===== src/rtl/div_unit.sv =====
// Multicycle signed restoring divider: quotient to lo_out, remainder to hi_out.
// Divide-by-zero is reported immediately from IDLE without iterating.
module div_unit #(
    parameter int WIDTH = 32
) (
    input  logic             clk,
    input  logic             reset,
    input  logic             div_start,
    input  logic [WIDTH-1:0] dividend,
    input  logic [WIDTH-1:0] divisor,
    output logic [WIDTH-1:0] hi_out,
    output logic [WIDTH-1:0] lo_out,
    output logic             div_end,
    output logic             div_zero,
    output logic             busy
);

    localparam int CW = $clog2(WIDTH + 1);

    typedef enum logic [1:0] {
        IDLE,
        RUN,
        DONE
    } state_t;

    state_t state, next_state;

    logic [WIDTH-1:0] q_reg;
    logic [WIDTH-1:0] dvsr_reg;
    logic [WIDTH:0]   rem_reg;
    logic [CW-1:0]    count;
    logic             sign_q;
    logic             sign_r;

    logic             accept;
    logic             zero_hit;
    logic             last_iter;
    logic [WIDTH-1:0] dividend_mag;
    logic [WIDTH-1:0] divisor_mag;
    logic [WIDTH:0]   rem_shift;
    logic [WIDTH:0]   rem_diff;
    logic             rem_ge;

    // Negating the most negative value yields 2^(WIDTH-1), which is still a
    // valid unsigned magnitude, so the overflow case needs no special path.
    assign dividend_mag = dividend[WIDTH-1] ? -dividend : dividend;
    assign divisor_mag  = divisor[WIDTH-1]  ? -divisor  : divisor;

    assign rem_shift = {rem_reg[WIDTH-1:0], q_reg[WIDTH-1]};
    assign rem_diff  = rem_shift - {1'b0, dvsr_reg};
    assign rem_ge    = (rem_shift >= {1'b0, dvsr_reg});
    assign last_iter = (count == CW'(WIDTH - 1));

    always_ff @(posedge clk) begin
        if (reset) begin
            state <= IDLE;
        end else begin
            state <= next_state;
        end
    end

    // A zero-divisor start is suppressed while a pulse is already out, so a
    // held div_start cannot stretch div_end/div_zero across two cycles.
    always_comb begin
        next_state = state;
        accept     = 1'b0;
        zero_hit   = 1'b0;
        case (state)
            IDLE: begin
                if (div_start) begin
                    if (divisor != '0) begin
                        accept     = 1'b1;
                        next_state = RUN;
                    end else if (!div_end) begin
                        zero_hit = 1'b1;
                    end
                end
            end
            RUN: begin
                if (last_iter) begin
                    next_state = DONE;
                end
            end
            DONE: begin
                next_state = IDLE;
            end
            default: begin
                next_state = IDLE;
            end
        endcase
    end

    always_ff @(posedge clk) begin
        if (reset) begin
            q_reg    <= '0;
            dvsr_reg <= '0;
            rem_reg  <= '0;
            count    <= '0;
            sign_q   <= 1'b0;
            sign_r   <= 1'b0;
            hi_out   <= '0;
            lo_out   <= '0;
            div_end  <= 1'b0;
            div_zero <= 1'b0;
            busy     <= 1'b0;
        end else begin
            div_end  <= 1'b0;
            div_zero <= 1'b0;
            case (state)
                IDLE: begin
                    if (accept) begin
                        q_reg    <= dividend_mag;
                        dvsr_reg <= divisor_mag;
                        rem_reg  <= '0;
                        count    <= '0;
                        sign_q   <= dividend[WIDTH-1] ^ divisor[WIDTH-1];
                        sign_r   <= dividend[WIDTH-1];
                        busy     <= 1'b1;
                    end else if (zero_hit) begin
                        div_end  <= 1'b1;
                        div_zero <= 1'b1;
                    end
                end
                RUN: begin
                    if (rem_ge) begin
                        rem_reg <= rem_diff;
                        q_reg   <= {q_reg[WIDTH-2:0], 1'b1};
                    end else begin
                        rem_reg <= rem_shift;
                        q_reg   <= {q_reg[WIDTH-2:0], 1'b0};
                    end
                    count <= count + CW'(1);
                end
                DONE: begin
                    lo_out  <= sign_q ? -q_reg : q_reg;
                    hi_out  <= sign_r ? -rem_reg[WIDTH-1:0] : rem_reg[WIDTH-1:0];
                    div_end <= 1'b1;
                    busy    <= 1'b0;
                end
                default: begin
                end
            endcase
        end
    end

endmodule


===== config.mk =====
export PLATFORM = asap7
export DESIGN_NAME = div_unit
export DESIGN_NICKNAME = d
export VERILOG_FILES = /design/src/rtl/div_unit.sv
export SDC_FILE = /design/constraint.sdc
export NUM_CORES = 1
export LEC_CHECK = 0
export BUFFER_PORTS_ARGS = -buffer_cell BUFx2_ASAP7_75t_R
export CELL_PAD_IN_SITES_DETAIL_PLACEMENT = 0
export CELL_PAD_IN_SITES_GLOBAL_PLACEMENT = 1
export CORE_MARGIN = 2
export CORE_UTILIZATION = 52
export CORNER = WC
export DETAILED_ROUTE_END_ITERATION = 8
export PLACE_DENSITY_LB_ADDON = 0.25
export SYNTH_ARGS = -nofsm -noshare
export SYNTH_HDL_FRONTEND = slang
export SYNTH_SLANG_ARGS = --single-unit

===== constraint.sdc =====
# times in ps, capacitances in fF
create_clock -name clk -period 1610 [get_ports clk]
set_clock_uncertainty 15 [all_clocks]
set_input_delay 0 -clock clk [delete_from_list [all_inputs] [get_ports clk]]
set_output_delay 0 -clock clk [all_outputs]
set_load 1 [all_outputs]

==> reports/metrics.cfg, run 1 <==
[status]
status=finished clean

[synthesis]
synth_top_area_cell=DFFHQNx1
yosys_warnings=1
synthArstFlopShare_pct=0
yosysMostFrequentCell=BUFx2
netlist_top_cells_area=DFFHQNx1 27%, XNOR2x2 12%, AO21x1 8.0%, BUFx2 7.6%, OA211x2 6.1%
ys_types=34
synthesis.area_um2=190
synth_seq_cells=173
seq_area_frac_synth_pct=26.6
syn_inst=1573
synth_commonest_cells=199 x BUFx2, 173 x AO21x1, 173 x DFFHQNx1, 146 x XNOR2x2, 140 x INVx1
yosysTopAreaCellShare_pct=26.6
syn_avg_cell_area_um2=0.121
synthFlopType=DFFHQNx1
syn-num-nets=1641

[setup_path]
required_ps=1703
cpMostUsedCell=BUFx2
path_delay_family=simple AND/OR/NAND/NOR gates
cp.arrival_ps=1122
cp_max_fo=57
cp_num_buf_inv=7
startpoint_type=primary input
cpPeakStageDelay_ps=137
crit_slowest_cell=BUFx3
critPathKind=in2reg
cp-end-kind=register
crit_chain=BUFx2, BUFx2, BUFx2, OR5x1, OR4x1, OR3x1, OR5x1, OR3x1, OR3x1, OR4x1, BUFx2, NAND2x1, BUFx3, OR5x1, BUFx2, OA21x2, BUFx2, NOR2x1

[die]
die_h_um=23.1
coreArea_um2=359
die_w_um=23.1
start_util_pct=52.8
rows=70
die_area_um2=534
io_pins=134

[grt]
grt_pass1_vias=13507
grt_util_all_layers_pct=10.1
grt_pass1_wl_mm=7.01
grt_max_degree=64
overflow=0

[pwr]
leakagePower_nw=2860
power_per_cell_area_nw_per_um2=1960
power.total_uw=420
peakVddDrop_mv=0.809

[timing]
period_share_pct=63.9
fmax_mhz=971
rsz0062_at_grt=no
worst_pin_slew_ps=268
fin_hold_ws_ps=6.08
finalSetupTns_ps=0
period_needed_ps=1029
setup_violations=0
finalHoldViolations=0
max_slew_margin_pct=16.4
drv_slew=0

[drt]
m3_wirelength_mm=2.36
wl_per_cell_um=2.36
wl_m4_um=365
wirelength_m2_mm=1.69
vias_per_cell=7.63
drcViolationCount=0
first_pass_iters=4
wirelength_mm=4.56
num_vias=14736
ant_nets=0
first_iter_violations=383

[cts]
cts_tree=done
cts_buffers=17
htree_levels=4
clk_latency_ps=131
cts.sinks=173
clockRootBuffer=BUFx4
clkTransAtPathRegs_ps=26
clockBufferDepth=2
cts_resized=0

[place]
place_congestion=0.556
placed_area_um2=190
portBuffers=133
hpwl_mm=3.23

[finish]
n_antenna_cell=0
final_nets=1847
drive_above_1_share_pct=50.0
stdcell_area_um2=214
area_growth_pct=12.7

[worst_hold_path]
worstHoldPathType=in2reg

[job]
maxCapViolCount=0

==> routing by layer <==
layer,GRT usage (%),share of wire (%),vias to the layer above
M2,21.5,37,8090
M3,22.0,52,733
M5,2.43,3.0,2
M6,0,0,0
M4,2.63,8.0,127
M1,-,-,5784
M7,0,0,-
==> cells by family (layout without fill, tap and decap cells) <==
logic type	count (synthesis)	after routing	share of synthesized area (%)
adder cells (fa/ha/maj)	15	15	1.08
buffers and inverters	340	558	10.9
flip-flops	173	173	26.6
AND/OR/NAND/NOR	382	382	18.8
AO/OA/AOI/OAI	486	486	27.6
XOR/XNOR	177	177	15.0
==> layout make-up <==
type	count	area, um^2
clock inverter	10	1.69
sequential	173	50.5
timing repair buffer	387	28.2
tap	140	4.08
clock buffer	21	4.56
multi-input combinational	1060	119
inverter	140	6.17
fill	1951	145
==> through the flow <==
stage	instances	utilization [%]	worst slack, ps
2_1_floorplan	1573	-	823
4_1_cts	1929	59.5	601
3_3_place_gp	1662	52.9	567
5_1_grt	1931	59.5	569
6_report	1931	59.5	581
3_5_place_dp	1662	52.9	556
==> cells in the final DEF, fill, tap and decap left out, types with 19 or more instances in the layout <==
master      n
NOR2x1     31
AND2x2     80
OA211x2    99
XNOR2x2   146
NAND3x1    20
BUFx2     385
AO32x1     34
NAND2x1    65
AND4x1     19
AND3x1     70
OAI21x1    21
AOI21x1    32
OA21x2     79
XOR2x2     31
DFFHQNx1  171
AO21x1    173
INVx1     138
OR3x1      55
AO221x1    26
==> worst register-to-register path: cells and delay by family (launching register included) <==
| kind | cells | stage delay (ps) |
|---|---|---|
| AO/OA/AOI/OAI | 7 | 415 |
| XOR/XNOR | 1 | 53 |
| buffers and inverters | 2 | 220 |
| flip-flops | 1 | 123 |
| AND/OR/NAND/NOR | 2 | 115 |
==> power by group <==
part           switching [mW]  internal, mW  total (mW)  leakage [nW]
Clock                  0.0428        0.0504      0.0933           115
Sequential             0.0111         0.111       0.122           455
Combinational          0.0875         0.114       0.204          2290
Total                   0.141         0.275       0.420          2860
==> timing repair <==
| item | CTS | global route |
|---|---|---|
| hold buffers | 236 | 2 |
| hold endpoints to repair | 67 | 2 |
| setup endpoints to repair | 0 | 0 |
| setup buffers | 0 | 0 |
==> final timing paths <==
kind	startpoint	slack [ps]	cells after the start	end
worst max-delay path	divisor[0]	581	18	dvsr_reg[31]
worst min-delay path	dividend[19]	6	7	q_reg[19]
worst max register to register	rem_reg[13]	663	12	rem_reg[0]
worst min register to register	q_reg[18]	79	1	q_reg[18]
(Power assumes the default switching activity.)
==> run 2: changes to the inputs <==
--- a/config.mk
+++ b/config.mk
@@ -9,7 +9,7 @@
 export CELL_PAD_IN_SITES_DETAIL_PLACEMENT = 0
 export CELL_PAD_IN_SITES_GLOBAL_PLACEMENT = 1
 export CORE_MARGIN = 2
-export CORE_UTILIZATION = 52
+export CORE_UTILIZATION = 43
 export CORNER = WC
 export DETAILED_ROUTE_END_ITERATION = 8
 export PLACE_DENSITY_LB_ADDON = 0.25
==> constraint.sdc (replaced) <==
# times in ps, capacitances in fF
create_clock -name clk -period 840 [get_ports clk]
set_clock_uncertainty 15 [all_clocks]
set_input_delay 0 -clock clk [delete_from_list [all_inputs] [get_ports clk]]
set_output_delay 0 -clock clk [all_outputs]
set_load 1 [all_outputs]
==> run 2 against run 1 <==
Effect of this change:
- design area rose by 1.5%
- sequential power rose by 93%
- clock-buffer cell count rose by 1
- register-to-register slack got worse by 600 ps
- sequential share of layout area fell by 0.36 points
- setup slack got worse by 550 ps
- clock power rose by 77%
- worst hold slack improved by 5.7 ps
==> reports/metrics.cfg, run 2 (same netlist as run 1, synthesis figures left out) <==
[finish]
finalNonFillerCells=1994  ; +3.3%
drive_above_1_share_pct=51.4  ; +1.3 points
layout_commonest_cell=BUFx2
final_util_pct=50.0  ; -9.5 points
area_growth_pct=14.4
final_cell_mix=425 x BUFx2, 173 x AO21x1, 171 x DFFHQNx1
n_antenna_cell=0  ; unchanged
final_nets=1895  ; +2.6%
stdcell_area_um2=217  ; +1.5%

[die]
die_h_um=25.0  ; +8.2%
io_pins=134  ; unchanged
die_w_um=25.0  ; +8.2%
die_area_um2=625  ; +17%
start_util_pct=43.7  ; -9.1 points
rows=77  ; +10%
coreArea_um2=434  ; +21%

[place]
dpl.cell_count=1698  ; +2.2%
hpwl_mm=3.47  ; +7.4%
portBuffers=133  ; unchanged
place_congestion=0.582  ; +4.8%
placed_area_um2=192  ; +1.2%

[grt]
grt_pass1_vias=13632  ; +0.93%
grt_util_all_layers_pct=9.22  ; -0.89 points
grt_pass1_wl_mm=7.29  ; +4.1%
overflow=0  ; unchanged
grt_max_degree=112  ; +75%

[pwr]
power_per_cell_area_nw_per_um2=3680  ; +87%
pwr-share-clk_pct=20.6  ; -1.6 points
p_comb_share_pct=50.0  ; +1.4 points
pwr-share-seq_pct=29.4  ; +0.2 points
p_sw_share_pct=34.1  ; +0.36 points
intPower_uw=524  ; +90%
leakagePower_nw=2920  ; +2.1%
power.switching_uw=272  ; +92%
power.total_uw=799  ; +90%
peakVddDrop_mv=1.60  ; +97%

[cts]
clockRootBuffer=BUFx4
clockBufferDepth=2  ; unchanged
cts_buffers=17  ; unchanged
clkTransAtPathRegs_ps=27  ; about the same
cts.sinks=173  ; unchanged
cts_setup_buffers=0  ; unchanged
clk_latency_ps=137  ; +6 ps
htree_levels=4  ; unchanged
cts_tree=done

[drt]
first_iter_violations=250  ; -35%
num_vias=14883  ; +1.0%
ant_nets=0  ; unchanged
drcViolationCount=0  ; unchanged
wirelength_mm=4.82  ; +5.7%
vias_per_cell=7.46  ; -2.2%
first_pass_iters=4  ; unchanged
wl_per_cell_um=2.42  ; +2.4%

[job]
maxCapViolCount=0  ; unchanged

[timing]
period_needed_ps=809
rsz0062_at_grt=no
setup_violations=0  ; unchanged
period_share_pct=96.3
fmax_mhz=1240
drv_slew=0  ; unchanged
finalSetupTns_ps=0  ; unchanged
finalHoldViolations=0  ; unchanged
max_slew_margin_pct=15.3  ; -1.1 points
worst_pin_slew_ps=271  ; +3.51 ps

[setup_path]
setup.worst_path.start=divisor[0]
cp_max_fo=27  ; -53%
startpoint_type=primary input
cp-end-kind=register
reg2reg_slack_ps=63  ; -601 ps
cp.arrival_ps=915  ; -207 ps
required_ps=947  ; -756 ps
cp.depth=18  ; unchanged
path_delay_family=simple AND/OR/NAND/NOR gates
r2r_end=rem_reg[17]
r2r-start=rem_reg[14]
critPathKind=in2reg
crit_slowest_cell=OR5x1
cpMostUsedCell=BUFx2
crit_chain=BUFx2, BUFx2, BUFx2, OR5x1, OR4x1, OR3x1, OR5x1, OR3x1, OR3x1, OR4x1, NAND2x1, BUFx3, OR5x1, BUFx2, OA21x2, BUFx2, NOR2x1, BUFx2
rr_worst_depth=13  ; +1
crit_path_end=dvsr_reg[31]
cpPeakStageDelay_ps=93  ; -43 ps
cp_num_buf_inv=7  ; unchanged

[worst_hold_path]
worstHoldPathType=in2reg

[status]
status=finished clean

run 2: cell count changes in the layout (fill, tap and decap cells not counted):
cell,delta
INVx6,-1
BUFx10,+2
BUFx3,+4
BUFx5,+4
BUFx6f,+1
INVx3,+3
BUFx2,+40
CKINVDCx5p33,-1
BUFx24,-2
CKINVDCx8,-1
run 2: how the worst min path moves through the flow:
stage	cells past startpoint	from	slack, ps	to
final	6	dividend[14]	12	q_reg[14]
after global routing	6	dividend[14]	0.3	q_reg[14]
after CTS	8	dividend[24]	0.7	q_reg[25]
after detailed placement	3	dividend[25]	40	q_reg[25]
after global placement	3	dividend[25]	40	q_reg[25]
after floorplan	2	divisor[12]	10	dvsr_reg[12]
run 2: timing repair:
item	CTS	global route
hold endpoints to repair	72	3
hold buffers	261	3
gates resized for setup	0	0
run 2: tightest hold or removal path, stage by stage:
cell and delay (ps):
BUFx2 19, BUFx2 28, BUFx2 27, XOR2x2 38, BUFx2 26, OA211x2 46
run 2: layout make-up:
class	count	area, um^2
Tap cell	154	4.49
Fill cell	2347	217
Clock inverter	10	1.15
Multi-Input combinational cell	1060	119
Clock buffer	22	4.17
Timing Repair Buffer	435	32.0
Inverter	140	6.17
Sequential cell	173	50.5
run 2: layer usage:
layer / vias to the layer above / global-route usage, % / wire length [um]
M1: 5881 / - / -
M3: 681 / 20.2 / 2540
M6: 0 / 0 / 0
M4: 103 / 2.61 / 334
M5: 0 / 2.25 / 138
M7: - / 0 / 0
M2: 8218 / 19.3 / 1820
run 2: metrics by stage:
| step | hold WS (ps) | setup WS (ps) |
|---|---|---|
| after floorplan | 10.5 | 53.0 |
| after global placement | 40.0 | 35.7 |
| after detailed placement | 39.8 | 25.5 |
| after CTS | 0.734 | 45.1 |
| after global routing | 0.328 | 24.1 |
| final | 11.8 | 31.3 |
run 2: power by group through the flow:
| stage | clock (mW) | sequential (mW) | combinational, mW |
|---|---|---|---|
| 2_1_floorplan | 0 | 0.234 | 0.342 |
| 3_3_place_gp | 0 | 0.241 | 0.374 |
| 3_5_place_dp | 0 | 0.241 | 0.375 |
| 4_1_cts | 0.167 | 0.235 | 0.399 |
| 5_1_grt | 0.173 | 0.236 | 0.417 |
| 6_report | 0.165 | 0.235 | 0.400 |
==> run 3: changes to the inputs <==
--- a/config.mk
+++ b/config.mk
@@ -12,7 +12,7 @@
 export CORE_UTILIZATION = 43
 export CORNER = WC
 export DETAILED_ROUTE_END_ITERATION = 8
-export PLACE_DENSITY_LB_ADDON = 0.25
+export PLACE_DENSITY = 0.83
 export SYNTH_ARGS = -nofsm -noshare
 export SYNTH_HDL_FRONTEND = slang
 export SYNTH_SLANG_ARGS = --single-unit
==> run 3 against run 2 <==
Effect of this change:
- global-route usage down 0.27 points
- design area fell by 0.95%
- final cell count shrank 1.8%
- clock-buffer cell count rose by 2
- non-clock buffer count is 36 lower
- critical path depth down 1
- wire length is 1.6% lower
- fmax grew 0.57%
- combinational power is 1% lower
- register-to-register slack got worse by 13 ps
- clock power is 12% higher
- first-iteration DRC count rose by 19%
- critical path type unchanged
- largest cell class unchanged
- highest routed layer is now M6
==> reports/metrics.cfg, run 3 (same netlist as run 1, synthesis figures left out) <==
[status]
status=finished clean

[setup_path]
cp.arrival_ps=898  ; -17 ps
rr_worst_depth=12  ; -1
r2r-start=rem_reg[14]
setup.worst_path.start=divisor[0]
startpoint_type=primary input
crit_path_end=dvsr_reg[31]
required_ps=934  ; -13 ps
cp_max_fo=20  ; -26%
critPathKind=in2reg
cp-end-kind=register
r2r_end=rem_reg[10]
reg2reg_slack_ps=50  ; -13 ps

[cts]
cts_buffers=17  ; unchanged
cts_setup_buffers=0  ; unchanged
clockBufferDepth=2  ; unchanged
clk_latency_ps=133  ; -4 ps
clockRootBuffer=BUFx4
cts.sinks=173  ; unchanged
cts_resized=0  ; unchanged
clkTransAtPathRegs_ps=29  ; +2 ps
cts_tree=done
postCtsHoldBufs=233  ; -11%
htree_levels=4  ; unchanged

[die]
coreArea_um2=434  ; unchanged
rows=77  ; unchanged
start_util_pct=43.7  ; unchanged
die_h_um=25.0  ; unchanged
io_pins=134  ; unchanged
die_w_um=25.0  ; unchanged
die_area_um2=625  ; unchanged

[place]
hpwl_mm=3.39  ; -2.3%
pre_cts_slack_ps=5.67  ; -19.9 ps
place_congestion=0.604  ; +3.8%
portBuffers=133  ; unchanged

[finish]
n_antenna_cell=0  ; unchanged
layout_commonest_cell=BUFx2
area_growth_pct=13.3
final_cell_mix=394 x BUFx2, 173 x AO21x1, 171 x DFFHQNx1
drive_above_1_share_pct=50.4  ; -0.97 points
final_nets=1859  ; -1.9%
nFillCells=2145  ; -8.6%

[drt]
drcViolationCount=0  ; unchanged
first_iter_violations=297  ; +19%
vias_per_cell=7.60  ; +1.8%
wirelength_mm=4.75  ; -1.6%
m3_wirelength_mm=2.40  ; -5.3%
first_pass_iters=4  ; unchanged
wirelength_m2_mm=1.71  ; -5.9%
wl_m4_um=496  ; +49%
wl_per_cell_um=2.42  ; +0.19%
ant_nets=0  ; unchanged
num_vias=14876  ; -0.047%

[timing]
fmax_mhz=1240  ; +0.57%
finalHoldViolations=0  ; unchanged
worst_pin_slew_ps=274  ; +2.47 ps
fin_hold_ws_ps=7.80  ; -3.97 ps
max_slew_margin_pct=14.5  ; -0.77 points
setup_violations=0  ; unchanged
drv_slew=0  ; unchanged
period_needed_ps=804  ; -4.56 ps
finalSetupTns_ps=0  ; unchanged
period_share_pct=95.7  ; -0.54 points
setup_slack_ps=35.9  ; +4.56 ps
rsz0062_at_grt=no

[pwr]
leakagePower_nw=2890  ; -0.84%
peakVddDrop_mv=1.74  ; +8.7%
power_per_cell_area_nw_per_um2=3780  ; +2.7%

[grt]
grt_pass1_vias=13621  ; -0.081%
grt_max_degree=65  ; -42%
grt_pass1_wl_mm=7.22  ; -1.0%
overflow=0  ; unchanged
grt_util_all_layers_pct=8.95  ; -0.27 points

[worst_hold_path]
worstHoldPathType=in2reg

[job]
maxCapViolCount=0  ; unchanged

[run 3: cell count changes in the layout (fill, tap and decap cells not counted), sizes merged]
cell | previous run | this run
CKINVDC | 1 | 0
BUF | 457 | 423
INV | 149 | 148
[run 3: final cells by class]
type	count	area (um^2)	share of cell area [%]
clock buffer	24	5.10	2.37
clock inverter	8	0.802	0.373
inverter	140	6.18	2.88
multi-input combinational	1060	119	55.1
sequential	173	50.5	23.5
tap	154	4.49	2.09
timing repair buffer	399	29.4	13.7
[run 3: worst max-delay path, cell delays in order]
cell and delay [ps]:
BUFx2 25, BUFx2 30, BUFx2 38, OR5x1 69
OR4x1 67, OR3x1 67, OR5x1 92, OR3x1 66
OR3x1 57, OR4x1 95, NAND2x1 49, BUFx2 82
OR5x1 59, BUFx2 27, OA21x2 30, BUFx2 27
NOR2x1 14
[run 3: metal layers]
metal | part of all wire [%] | vias to the layer above | track usage [%]
M1 | - | 5809 | -
M2 | 36 | 8009 | 19.3
M3 | 51 | 917 | 19.3
M4 | 10 | 137 | 2.96
M5 | 2.9 | 4 | 1.65
M6 | 0.021 | 0 | 0
M7 | 0 | - | 0
[run 3: worst min-delay path by stage]
stage                            start      endpoint  slack [ps]  cells past startpoint
after floorplan            divisor[12]  dvsr_reg[12]          10                      2
after global placement    dividend[25]     q_reg[25]          39                      3
after detailed placement  dividend[25]     q_reg[25]          39                      3
after CTS                  divisor[30]  dvsr_reg[30]           1                      6
after global routing       divisor[20]  dvsr_reg[20]           1                      5
final                     dividend[19]     q_reg[19]           8                      7
[run 3: through the flow]
step                area, um^2  util (%)  cells  total power, mW
finish                     215      49.5   1958            0.813
detailed placement         192      44.2   1691            0.613
CTS                        215      49.4   1956            0.812
floorplan                  190         -   1573            0.577
global route               215      49.5   1958            0.838
global placement           192      44.2   1691            0.611
[run 3: power by group]
part           total (mW)  internal [mW]  leakage (nW)  switching, mW
Combinational       0.395          0.222          2320          0.171
Sequential          0.234          0.212           455         0.0211
Clock               0.184          0.105           120         0.0787
Total               0.813          0.540          2890          0.271
